`config.mk`:
```
export PLATFORM = ihp-sg13g2
export DESIGN_NAME = game_event_queue
export DESIGN_NICKNAME = d
export VERILOG_FILES = /design/src/rtl/game_pkg.sv /design/src/rtl/evt_fifo.sv /design/src/rtl/game_event_queue.sv
export SDC_FILE = /design/constraint.sdc
export NUM_CORES = 1
export LEC_CHECK = 0
export BUFFER_PORTS_ARGS = -buffer_cell sg13g2_buf_2
export CAP_MARGIN = 10
export CORE_AREA = 25 25 88 91
export CTS_BUF_LIST = sg13g2_buf_8
export CTS_CLUSTER_DIAMETER = 150
export DETAILED_ROUTE_END_ITERATION = 10
export DIE_AREA = 0 0 113 116
export GPL_ROUTABILITY_DRIVEN = 1
export PLACE_DENSITY = 0.75
export REMOVE_ABC_BUFFERS = 1
export SKIP_CTS_REPAIR_TIMING = 1
export SYNTH_ARGS = -nofsm -noshare
export SYNTH_HDL_FRONTEND = slang
export SYNTH_SLANG_ARGS = --single-unit
```
`constraint.sdc`:
```
create_clock -name clk -period 3.1 [get_ports clk]
set_input_delay 0.31 -clock clk [delete_from_list [all_inputs] [get_ports clk]]
set_output_delay 0.31 -clock clk [all_outputs]
set_load 0.01 [all_outputs]
```
`src/rtl/game_pkg.sv`:
```
// Shared game encodings: state codes (also used by the game FSM) and run phases.
package game_pkg;

   localparam logic [2:0] ST_RESET    = 3'b000;
   localparam logic [2:0] ST_NORM     = 3'b001;
   localparam logic [2:0] ST_COIN     = 3'b010;
   localparam logic [2:0] ST_OBST     = 3'b011;
   localparam logic [2:0] ST_GAMEOVER = 3'b100;

   localparam logic [1:0] PH_IDLE = 2'b00;
   localparam logic [1:0] PH_RUN  = 2'b01;
   localparam logic [1:0] PH_HALT = 2'b10;

endpackage

```
`src/rtl/evt_fifo.sv`:
```
// Small synchronous event FIFO with flush; a push during flush becomes the sole entry.
module evt_fifo #(
   parameter int DEPTH  = 4,
   parameter int CODE_W = 3
) (
   input  logic                       clk,
   input  logic                       rst,
   input  logic                       flush_i,
   input  logic                       push_i,
   input  logic [CODE_W-1:0]          din_i,
   input  logic                       pop_i,
   output logic [CODE_W-1:0]          dout_o,
   output logic                       full_o,
   output logic                       empty_o,
   output logic [$clog2(DEPTH):0]     count_o
);

   localparam int PTR_W = $clog2(DEPTH);

   logic [CODE_W-1:0] mem_q [DEPTH];
   logic [PTR_W-1:0]  wr_ptr_q, rd_ptr_q;
   logic [PTR_W:0]    count_q;
   logic              do_push, do_pop;

   assign empty_o = (count_q == '0);
   assign full_o  = (count_q == (PTR_W+1)'(DEPTH));
   assign do_pop  = pop_i && !empty_o;
   assign do_push = push_i && (!full_o || do_pop);
   assign dout_o  = mem_q[rd_ptr_q];
   assign count_o = count_q;

   always_ff @(posedge clk or negedge rst) begin
      if (!rst) begin
         wr_ptr_q <= '0;
         rd_ptr_q <= '0;
         count_q  <= '0;
      end else if (flush_i) begin
         wr_ptr_q <= PTR_W'(push_i);
         rd_ptr_q <= '0;
         count_q  <= (PTR_W+1)'(push_i);
      end else begin
         if (do_push) wr_ptr_q <= wr_ptr_q + 1'b1;
         if (do_pop)  rd_ptr_q <= rd_ptr_q + 1'b1;
         count_q <= count_q + (PTR_W+1)'(do_push) - (PTR_W+1)'(do_pop);
      end
   end

   // Storage carries no reset; readers only look at it while the FIFO is non-empty.
   always_ff @(posedge clk) begin
      if (flush_i) begin
         if (push_i) mem_q[0] <= din_i;
      end else if (do_push) begin
         mem_q[wr_ptr_q] <= din_i;
      end
   end

endmodule

```
`src/rtl/game_event_queue.sv`:
```
// Button edge detect, run-phase gating and event queue feeding the game FSM.
// Define GAME_EVT_DROP_CNT_EN to add the saturating 8-bit drop_cnt output.
module game_event_queue
   import game_pkg::*;
#(
   parameter int DEPTH  = 4,
   parameter int CODE_W = 3
) (
   input  logic                   clk,
   input  logic                   rst,
   input  logic                   coin,
   input  logic                   obst,
   input  logic                   gameStart,
   input  logic                   game_over,
   input  logic                   evt_ready,
   output logic                   evt_valid,
   output logic [CODE_W-1:0]      evt_code,
   output logic [$clog2(DEPTH):0] q_count,
   output logic                   drop_pulse,
   output logic [1:0]             phase
`ifdef GAME_EVT_DROP_CNT_EN
   ,
   output logic [7:0]             drop_cnt
`endif
);

   logic              coin_prev_q, obst_prev_q, start_prev_q;
   logic              coin_rise, obst_rise, start_rise;
   logic [1:0]        phase_q, phase_d;
   logic              coin_pend_q, coin_pend_d;
   logic              drop_q, drop_d;
   logic              flush, push_req, pop;
   logic [CODE_W-1:0] push_code, fifo_dout;
   logic              fifo_full, fifo_empty;

   assign coin_rise  = coin & ~coin_prev_q;
   assign obst_rise  = obst & ~obst_prev_q;
   assign start_rise = gameStart & ~start_prev_q;

   assign evt_valid  = !fifo_empty;
   assign evt_code   = evt_valid ? fifo_dout : '0;
   assign pop        = evt_valid && evt_ready;
   assign phase      = phase_q;
   assign drop_pulse = drop_q;

   // Obst wins a simultaneous rise; the coin waits one cycle in coin_pend.
   always_comb begin
      phase_d     = phase_q;
      coin_pend_d = coin_pend_q;
      flush       = 1'b0;
      push_req    = 1'b0;
      push_code   = CODE_W'(ST_NORM);
      if (start_rise) begin
         flush       = 1'b1;
         push_req    = 1'b1;
         coin_pend_d = 1'b0;
         phase_d     = PH_RUN;
      end else if (phase_q == PH_RUN) begin
         if (game_over) begin
            phase_d     = PH_HALT;
            coin_pend_d = 1'b0;
         end else if (obst_rise) begin
            push_req    = 1'b1;
            push_code   = CODE_W'(ST_OBST);
            coin_pend_d = coin_pend_q | coin_rise;
         end else if (coin_pend_q) begin
            push_req    = 1'b1;
            push_code   = CODE_W'(ST_COIN);
            coin_pend_d = coin_rise;
         end else if (coin_rise) begin
            push_req    = 1'b1;
            push_code   = CODE_W'(ST_COIN);
         end
      end
   end

   assign drop_d = push_req && !flush && fifo_full && !pop;

   always_ff @(posedge clk or negedge rst) begin
      if (!rst) begin
         coin_prev_q  <= 1'b1;
         obst_prev_q  <= 1'b1;
         start_prev_q <= 1'b1;
         phase_q      <= PH_IDLE;
         coin_pend_q  <= 1'b0;
         drop_q       <= 1'b0;
      end else begin
         coin_prev_q  <= coin;
         obst_prev_q  <= obst;
         start_prev_q <= gameStart;
         phase_q      <= phase_d;
         coin_pend_q  <= coin_pend_d;
         drop_q       <= drop_d;
      end
   end

`ifdef GAME_EVT_DROP_CNT_EN
   logic [7:0] drop_cnt_q;

   always_ff @(posedge clk or negedge rst) begin
      if (!rst) begin
         drop_cnt_q <= '0;
      end else if (start_rise) begin
         drop_cnt_q <= '0;
      end else if (drop_q && drop_cnt_q != 8'hFF) begin
         drop_cnt_q <= drop_cnt_q + 8'd1;
      end
   end

   assign drop_cnt = drop_cnt_q;
`endif

   evt_fifo #(
      .DEPTH  (DEPTH),
      .CODE_W (CODE_W)
   ) u_fifo (
      .clk     (clk),
      .rst     (rst),
      .flush_i (flush),
      .push_i  (push_req),
      .din_i   (push_code),
      .pop_i   (pop),
      .dout_o  (fifo_dout),
      .full_o  (fifo_full),
      .empty_o (fifo_empty),
      .count_o (q_count)
   );

endmodule

```
======== After elaboration in Yosys (flattened, before gate mapping) ========
Memories as Yosys holds them, arrays and structs flattened.
Index checks and enable logic that the tools add are counted.
storage, ports and cells
  flip-flop bits (word level) ............. 14
  bits in latches ......................... 0
  memory bits (writable) .................. 8
  ROM bits ................................ 0
  input bits .............................. 7
  output and inout port bits .............. 10
  logic and storage cells ................. 77
  memories kept ........................... 1
operators by class
  $add $sub $neg .......................... 4
  $mul .................................... 0
  divide/modulo/power cells ............... 0
  magnitude comparators ................... 0
  equal/unequal tests ..................... 2
  shifts and indexed selects .............. 0
  muxes and demuxes ....................... 36
  bitwise operators ....................... 7
  reductions and logical operators ........ 18
memories
  memory        words  bits a word  rd ports  clocked after Yosys merged registers in  wr ports  line            text
  u_fifo.mem_q  4      2            1         0                                        1         evt_fifo.sv:20  logic [CODE_W-1:0] mem_q [DEPTH];
operators by type and width
  operator                                        number
  2-to-1 mux 2 bit                                15
  2-to-1 mux 1 bit                                19
  nonzero test 2 bit                              4
  logical AND 1 bit                               6
  2-to-1 mux 3 bit                                2
  adder 2 x 1 -> 2 bit (second input constant)    2
  logical NOT 1 bit                               4
  adder 3 x 1 -> 3 bit                            1
  bitwise AND 1 bit                               3
  == test 3 bit (second input constant)           1
  logical NOT 3 bit                               1
  NOT 1 bit                                       3
  subtractor 3 x 1 -> 3 bit                       1
  == test 2 x 1 -> 1 bit (second input constant)  1
  AND reduction 2 bit                             1
  OR reduction 2 bit                              1
  logical OR 1 bit                                1
  bitwise OR 1 bit                                1

======== Longest topological paths before layout ========
Gate-level depths: netlist (run 1).
  depth in word-level cells ............... 14
  mapped depth ............................ 5
  gate-level depth less buffers ........... 5

======== Modules after synthesis ========
From an unflattened synthesis (run 1), not the netlist that was laid out.
unflattened totals
  cell total of the unflattened synthesis .. 129
  area total of the unflattened synthesis .. 2503.8 µm²
by module, submodules not included
  module            instances  cells each  area each (µm²)  sequential area each (µm²)
  evt_fifo          1          91          1865.1           930.8
  game_event_queue  1          38          638.6            342.9

======== Worst setup path after synthesis (run 1) ========
No wires, ideal clock.
  path type ............................... input to register
  start point ............................. input obst
  end point ............................... register u_fifo.wr_ptr_q[1]
  setup time .............................. 0.122 ns
  arrival ................................. 0.969 ns
  data required time ...................... 2.978 ns
  setup slack ............................. 2.009 ns
  stages on the path ...................... 4
  buffers on the path ..................... 0
  cells stage by stage .................... a221oi_1 -> nor3_2 -> and3_1 -> mux2_1
on the way
  cells in the longest elaborated chain, start to end .. 7
ends and longest elaborated chain
  item                          line                    text
  from (decl)                   game_event_queue.sv:12  input logic obst,
  bitwise AND 1 bit             game_event_queue.sv:37  assign obst_rise = obst & ~obst_prev_q;
  2-to-1 mux 1 bit              game_event_queue.sv:62  end else if (obst_rise) begin
  2-to-1 mux 1 bit              game_event_queue.sv:59  if (game_over) begin
  2-to-1 mux 1 bit              game_event_queue.sv:58  end else if (phase_q == PH_RUN) begin
  2-to-1 mux 1 bit              game_event_queue.sv:53  if (start_rise) begin
  logical AND 1 bit             evt_fifo.sv:28          assign do_push = push_i && (!full_o || do_pop);
  nonzero test 2 bit (no line)  -
  to (signal assigned)          evt_fifo.sv:38          wr_ptr_q <= PTR_W'(push_i);
  to (signal assigned)          evt_fifo.sv:42          if (do_push) wr_ptr_q <= wr_ptr_q + 1'b1;
  to (decl)                     evt_fifo.sv:21          logic [PTR_W-1:0] wr_ptr_q, rd_ptr_q;
Every way passes these cells.
A chain may end at the register's enable or synchronous reset.

======== Worst setup path in the final report (run 1) ========
  start point ............................. register u_fifo.count_q[0], in the netlist u_fifo.count_o[0]
  end point ............................... output evt_code[1]
on the way
  cells in the longest elaborated chain, start to end .. 2
ends and longest elaborated chain
  item                    line                    text
  from (decl)             evt_fifo.sv:22          logic [PTR_W:0] count_q;
  from (signal assigned)  evt_fifo.sv:40          count_q <= (PTR_W+1)'(push_i);
  from (signal assigned)  evt_fifo.sv:44          count_q <= count_q + (PTR_W+1)'(do_push) - (PTR_W+1)'(do_pop);
  logical NOT 3 bit       evt_fifo.sv:25          assign empty_o = (count_q == '0);
  2-to-1 mux 3 bit        game_event_queue.sv:41  assign evt_code = evt_valid ? fifo_dout : '0;
  to (decl)               game_event_queue.sv:17  output logic [CODE_W-1:0] evt_code,
Every way passes these cells.

==> results of run 1 <==
==> worst register-to-register path: cells and delay by family (launching register included) <==
kind	cells	stage delay (ns)
buffers and inverters	1	0.13
DFF	1	0.22
muxes	1	0.19
and+or+nand+nor	2	0.54
==> layout make-up <==
| class | instances | area (sq um) | share of cell area |
|---|---|---|---|
| clock inverter | 2 | 10.9 | 0.00463 |
| tie | 9 | 65.3 | 0.0278 |
| multi-input combinational | 76 | 858 | 0.365 |
| timing repair buffer | 19 | 165 | 0.0703 |
| sequential | 22 | 1080 | 0.459 |
| inverter | 10 | 54.4 | 0.0232 |
| clock buffer | 5 | 118 | 0.0502 |
==> routing by layer <==
metal	vias to the layer above	wire, um	track usage
Metal1	469	-	-
Metal2	391	1930	0.113
Metal3	34	1390	0.0521
Metal4	0	129	0
Metal5	-	0	0
==> worst min path at each step <==
stage | start | endpoint | slack [ns] | cells after the start
2_1_floorplan | u_fifo.mem_q[1][1] | u_fifo.mem_q[1][1] | 0.26 | 1
3_3_place_gp | phase[1] | phase[1] | 0.29 | 2
3_5_place_dp | u_fifo.mem_q[2][1] | u_fifo.mem_q[2][1] | 0.28 | 1
4_1_cts | gameStart | start_prev_q | 0.29 | 2
5_1_grt | gameStart | start_prev_q | 0.29 | 2
6_report | gameStart | start_prev_q | 0.29 | 2
==> kinds of logic after synthesis <==
group | count (synthesis) | share of synthesized area
buf+inv | 13 | 0.0376
xor+xnor | 3 | 0.0215
other cells | 2 | 0.00716
simple gates | 49 | 0.233
compound gates | 17 | 0.0868
mux | 7 | 0.0824
flops | 22 | 0.532
==> per-stage QoR <==
step / worst slack [ns] / total power [W]
after floorplan: 2.01 / 0.000574
after global placement: 1.80 / 0.000626
after detailed placement: 1.76 / 0.000630
after CTS: 1.87 / 0.000821
after global routing: 1.77 / 0.000851
final: 1.89 / 0.000815
==> cells in the final DEF (no fill, tap or decap), types with 6 or more instances in the layout <==
master | Yosys | final
sg13g2_nand4_1 | 9 | 9
sg13g2_nor2_1 | 7 | 7
sg13g2_inv_1 | 10 | 12
sg13g2_o21ai_1 | 8 | 8
sg13g2_and2_1 | 6 | 6
sg13g2_buf_2 | 0 | 15
sg13g2_dfrbpq_1 | 22 | 22
sg13g2_nand2b_1 | 6 | 6
sg13g2_tiehi | 1 | 8
==> registers in the layout, summed over array words and instances (netlist names) <==
signal / cells
start_prev_q: 1
u_fifo.mem_q: 8
drop_pulse: 1
u_fifo.count_o: 3
phase: 2
u_fifo.rd_ptr_q: 2
obst_prev_q: 1
u_fifo.wr_ptr_q: 2
coin_pend_q: 1
coin_prev_q: 1
==> power groups by stage <==
stage	Sequential [W]	Combinational [W]	Clock, W
after floorplan	0.000478	0.0000964	0
after global placement	0.000485	0.000141	0
after detailed placement	0.000485	0.000144	0
after CTS	0.000483	0.000145	0.000193
after global routing	0.000489	0.000158	0.000204
final	0.000483	0.000142	0.000190
==> summary by stage, run 1 <==
Synth
The cell area after synthesis is 2030 sq um. The cell accounting for the most synthesized area is sg13g2_dfrbpq_1. The number of distinct library cells after synthesis is 29. The post-synthesis average cell area is 17.9 sq um.

For this run, the number of Yosys warnings is 1. In the synthesized netlist the dominant register cell turns out to be sg13g2_dfrbpq_1. Of the synthesized area, sequential elements account for 0.532. The leading cell type by number of instances after synthesis is sg13g2_dfrbpq_1. Ranked by instance count, the synthesized netlist is headed by sg13g2_dfrbpq_1, sg13g2_inv_1, sg13g2_nand4_1, sg13g2_o21ai_1, sg13g2_nor2_1. By area the synthesized netlist is led by sg13g2_dfrbpq_1, sg13g2_nand4_1, sg13g2_mux2_1. In the synthesized netlist, the number of instances is 113.

The fraction of synthesized cell area taken by the top area cell type is 0.532. The number of synthesized register bits is 22.

Die
The starting utilization of the core area is 0.505. After floorplanning, the core was divided into 17 placement rows. The I/O pin total is 17.

In this run the standard cell core region covers 4010 sq um. The die footprint is 13,100 sq um. The total number of tap cells is 0.

In this run the horizontal extent of the chip is 113 um. From bottom edge to top edge, the die measures 116 um.

Worst setup path
The largest stage delay on the critical path is 0.23 ns. The worst setup path is of the reg2out kind. The path length in cells of the critical path is 4. The endpoint of the worst-slack reg-to-reg timing path is u_fifo.mem_q[1][0].

The most critical setup path has its endpoint at evt_code[1]. The worst endpoint required time is 2.79 ns. The kind of cell with the highest combined delay along the critical path is simple AND/OR/NAND/NOR gates.

The cell at the slowest stage of the critical path is sg13g2_dfrbpq_1. The most critical setup path has its startpoint at u_fifo.count_o[0]. The kind of end point of the critical path is a primary output. In this run the critical register-to-register path is launched from u_fifo.count_o[1]. The worst setup path is launched from a flip-flop. The worst-path maximum fanout is 8. The critical path contains buffers and inverters numbering 2 combined. Walking the worst path, the cells encountered are nor3_1 > inv_1 > and2_1 > buf_2. The reg2reg setup slack is 1.89 ns.

Data arrives at the worst endpoint at 0.90 ns. The worst reg2reg path depth is 4.

Timing
The tightest hold path in the finished design has a slack of 0.288 ns. The actual transition at the worst max-transition pin is 0.389 ns. The worst path needs 1.21 ns of the cycle, external delays included. Setup violations remaining at the end of the flow were counted as 0. The total negative slack is 0 ns. The post-route clock skew is 0.00276 ns. The remaining max-slew budget at the tightest pin is 0.845. The achievable frequency is 826 MHz.

The share of the clock period used by the worst path after layout is 0.391. The number of max-fanout violations in the final report is 0. The final-report hold violation count is 0. The max-slew violation total from the final report is 0. Setup repair after global routing left no endpoint under its margin.

Clock network
The maximum count of clock buffers along a single path is 2. The total CTS buffers is 5. Counting every sink on the clock net gives 22. The number of levels the H-tree was split into is 2. After clock tree synthesis, the clock-pin slew on the worst setup and hold paths is 0.03 ns. TritonCTS built the clock tree. The clock root buffer master is sg13g2_buf_8.

The clock latency reported for the late side of the worst-skew pair is 0.14 ns.

Route
For this run, the detailed router's first-pass iteration total came to 4. The via count of the routed design is 894. The average wire per cell in the routed design is 24.1 um. Once detail routing completed, the nets flagged for antenna violations numbered 0. In the routed design, unresolved DRC markers number 0. In this run, the number of DRC markers left after iteration 0 of detailed routing was 48. The aggregate routed wire length is 3.44 mm. After detailed routing, the number of vias per cell comes to 6.25.

Global route
The number of antenna violations at the first check in global routing came to 0. The sum of overflow across all layers after global routing is 0. The first-pass GRT wire length is 5.68 mm. The global router's overall resource usage is 0.0396. The number of global-route vias before repair is 894. The largest net degree at the start of global routing is 9.

Pwr
Of the total power, the clock network draws 0.233. In this run the static leakage power is 116 nW. The combinational group share of total power is 0.175. Of the total power, the share spent switching nets is 0.204. Of the total power, registers draw 0.592.

The power density relative to cell area is 347 nW/um^2. For this design the total switching power over the nets is 0.000166 W. The internal cell power is 0.000649 W.

The worst-case IR drop observed on VDD is 0.00308 V.

Placement
The placed instances occupy a cell area of 2220 sq um. After detailed placement, the design holds a cell count of 136. Summed over all nets, the half-perimeter wirelength after detailed placement is 2.68 mm. Input and output buffers added on the ports amount to 15. The global placement routability congestion is 0.472.

Layout
The total number of nets in the final design is 150. The final cell count without fillers is 143. With fillers left out, the area of the finished cells amounts to 2350 sq um.

The antenna diode count is 0. The utilization after layout is 0.586. The share of final-layout standard cells stronger than drive strength 1 is 0.161.

The fill cell total of the finished layout is 219. The synthesis-to-finish area growth is 15.9%.

Run
The reported max-cap violation count is 0.

Run status
The flow ran to the end, and the final reports show no timing, DRC or antenna violations.

Hold path
The tightest min-delay check is of the in2reg type.
Note: power is estimated with default switching activity, not from simulation.
==> inputs of run 2 (changes only) <==
==> constraint.sdc (replaced) <==
create_clock -name clk -period 1.19 [get_ports clk]
set_input_delay 0.119 -clock clk [delete_from_list [all_inputs] [get_ports clk]]
set_output_delay 0.119 -clock clk [all_outputs]
set_load 0.01 [all_outputs]
==> run 2 against run 1 <==
Compared with the run above:
- cell area is 1.3% higher
- sequential share of layout area shrank 0.59 points
- first-iteration DRC count is 6.3% lower
- flip-flop and latch count unchanged
- clock skew shrank 0.00090 ns
- cell count increased by 2.8%
- global-route usage down 0.086 points
- die area stayed put
- non-clock buffer count is 4 higher
- critical path depth grew 2
- largest power group unchanged
- highest routed layer unchanged
==> summary by stage, run 2 (synthesis gave the netlist of run 1 again) <==
Die
The I/O pin total is 17 (unchanged). The total number of tap cells came to 0 (unchanged). The overall die height is 116 um (unchanged). The standard-cell row count is 17 (unchanged). The die footprint came to 13,100 sq um (unchanged).

The area of the placeable core is 4010 sq um (unchanged). The die boundary width came to 113 um (unchanged). The starting utilization of the core area is 0.505 (unchanged).

Timing
The achievable frequency is 903 MHz. The remaining max-slew budget at the tightest pin is 0.902 (was 0.845). The share of the clock period used by the worst path after layout is 0.931. The final-report hold violation count is 0 (unchanged). The final-layout worst hold slack is 0.0997 ns (was 0.288 ns).

The number of max-fanout violations in the final report was 0 (unchanged). The final critical path time including I/O delays and setup is 1.11 ns. The max-slew violation total from the final report is 0 (unchanged). The worst setup slack after layout is 0.0826 ns (was 1.89 ns). The post-route clock skew is 0.00186 ns (was 0.00276 ns). The total negative slack is 0 ns (unchanged).

The actual transition at the worst max-transition pin is 0.245 ns (was 0.389 ns). The final count of negative-setup-slack endpoints came to 0 (unchanged). RSZ-0062 raised after global routing: no (unchanged).

Route
The final routed DRC violation total came to 0 (unchanged). The number of antenna-violating nets in the routed design came to 0 (unchanged). The aggregate routed wire length is 3.34 mm (was 3.44 mm). The iteration-0 DRC count of the detailed router is 45 (was 48). The via count of the routed design is 907 (was 894).

The number of vias per cell after detailed routing is 6.17 (was 6.25). The total iterations of the first detailed-routing run is 4 (unchanged). The average wire per cell in the routed design is 22.7 um (was 24.1 um).

Worst setup path
The worst reg2reg path depth is 6 (was 4). The largest stage delay on the critical path is 0.20 ns (was 0.23 ns). In this design, the critical path's most frequently occurring cell is sg13g2_buf_1.

The count of buffering cells on the critical path with inverters included was 2 (unchanged). The worst-path maximum fanout is 6 (was 8). The data arrival time of the critical path is 1.13 ns (was 0.90 ns). The worst endpoint required time came to 1.21 ns (was 2.79 ns). The critical path class is reg2reg (was reg2out). The type of origin of the critical path is a flip-flop (unchanged). The kind of end point of the critical path is a flip-flop (was primary output). The path length in cells of the critical path is 6 (was 4).

The cell family with the largest share of critical-path delay was simple AND/OR/NAND/NOR gates (unchanged). Critical Path, Cell by Cell: nand2b_2 > nor3_2 > buf_1 > buf_1 > nand3_1 > mux2_1 (was nor3_1 > inv_1 > and2_1 > buf_2). The cell at the slowest stage of the critical path is sg13g2_nor3_2 (was sg13g2_dfrbpq_1).

Layout
The most common library cell in the layout ignoring fill and taps is sg13g2_dfrbpq_1 (unchanged). The number of flip-flops in the largest register came to 8 (unchanged). Commonest non-fill, non-tap cells in the layout: sg13g2_dfrbpq_1, sg13g2_buf_2, sg13g2_inv_1 (unchanged).

The total number of nets in the final design is 154 (was 150). The synthesis-to-finish area growth is 17.5% (was 15.9%). The antenna diode count came to 0 (unchanged). The share of final-layout standard cells stronger than drive strength 1 is 0.163 (was 0.161).

The register bank with the most flops is u_fifo.mem_q (unchanged).

Global route
The number of global-route vias before repair is 888 (was 894). The largest net degree at the start of global routing came to 9 (unchanged). The first-pass GRT wire length is 5.52 mm (was 5.68 mm). The number of antenna violations at the first check in global routing is 0 (unchanged). The global router's overall resource usage came to 0.0387 (was 0.0396). The sum of overflow across all layers after global routing is 0 (unchanged).

Clock network
The total CTS buffers is 5 (unchanged). The total number of clock tree sinks was 22 (unchanged). The maximum count of clock buffers along a single path is 2 (unchanged).

The clock slew seen by the registers of the worst setup and hold paths was 0.03 ns (about the same). The number of levels the H-tree was split into is 2 (unchanged). The clock latency reported for the late side of the worst-skew pair is 0.14 ns (about the same). The TritonCTS clock tree is done (unchanged). The clock root buffer master is sg13g2_buf_8 (unchanged).

Pwr
The leakage power total was 114 nW (was 116 nW). The power density relative to cell area came to 892 nW/um^2 (was 347 nW/um^2). The worst vdd rail ir drop is 0.00370 V (was 0.00308 V). The total power draw is 0.00212 W (was 0.000815 W).

Hold path
The type of the most critical hold path is in2reg (unchanged). The cell count of the worst hold path was 2 (unchanged).

Run
The reported max-cap violation count is 0 (unchanged).

Placement
The count of port buffers added during placement is 15 (unchanged). The post-placement worst setup slack is 0.0620 ns (was 1.76 ns). The global placement routability congestion is 0.472 (about the same). The estimated wirelength of the detail-placed design is 2.58 mm (was 2.68 mm).

Run status
Status: finished, final reports clean (unchanged).
run 2: cell types whose count changed in the layout (fill, tap and decap cells not counted), sizes merged:
| cell | before | now |
|---|---|---|
| buf | 24 | 28 |
run 2: final cells by class:
type                    instances  area [sq um]
tie cells                       9          65.3
clock buffers                   5           118
multi-input cells              76           858
inverters                      10          54.4
repair buffers                 23           196
fillers                       211          1630
flip-flops and latches         22          1080
clock inverters                 2          10.9
run 2: final timing paths:
check / startpoint / end / slack (ns)
worst max-delay path: phase[1] / u_fifo.mem_q[0][0] / 0.08
worst min-delay path: gameStart / start_prev_q / 0.1
worst max register to register: phase[1] / u_fifo.mem_q[0][0] / 0.08
worst min register to register: u_fifo.mem_q[1][1] / u_fifo.mem_q[1][1] / 0.29
max in group asynchronous: rst / u_fifo.rd_ptr_q[1] / 0.70
min in group asynchronous: rst / coin_pend_q / 0.21
run 2: power breakdown:
group / switching, W / total (W) / internal (W)
Clock: 0.000185 / 0.000500 / 0.000315
Sequential: 0.0000852 / 0.00125 / 0.00117
Combinational: 0.000163 / 0.000373 / 0.000210
Total: 0.000433 / 0.00212 / 0.00169
run 2: layer usage:
| layer | vias to the layer above | part of all wire | GRT usage | wire length (um) |
|---|---|---|---|---|
| Metal1 | 476 | - | - | - |
| Metal2 | 413 | 0.55 | 0.0988 | 1840 |
| Metal4 | 0 | 0.028 | 0 | 93 |
| Metal5 | - | 0 | 0 | 0 |
| Metal3 | 18 | 0.42 | 0.0599 | 1410 |
run 2: stage by stage:
| stage | util | area [sq um] | std cells |
|---|---|---|---|
| after global placement | 0.556 | 2230 | 137 |
| after CTS | 0.588 | 2360 | 144 |
| final | 0.594 | 2380 | 147 |
| after global routing | 0.594 | 2380 | 147 |
| after detailed placement | 0.556 | 2230 | 137 |
| after floorplan | - | 2060 | 117 |
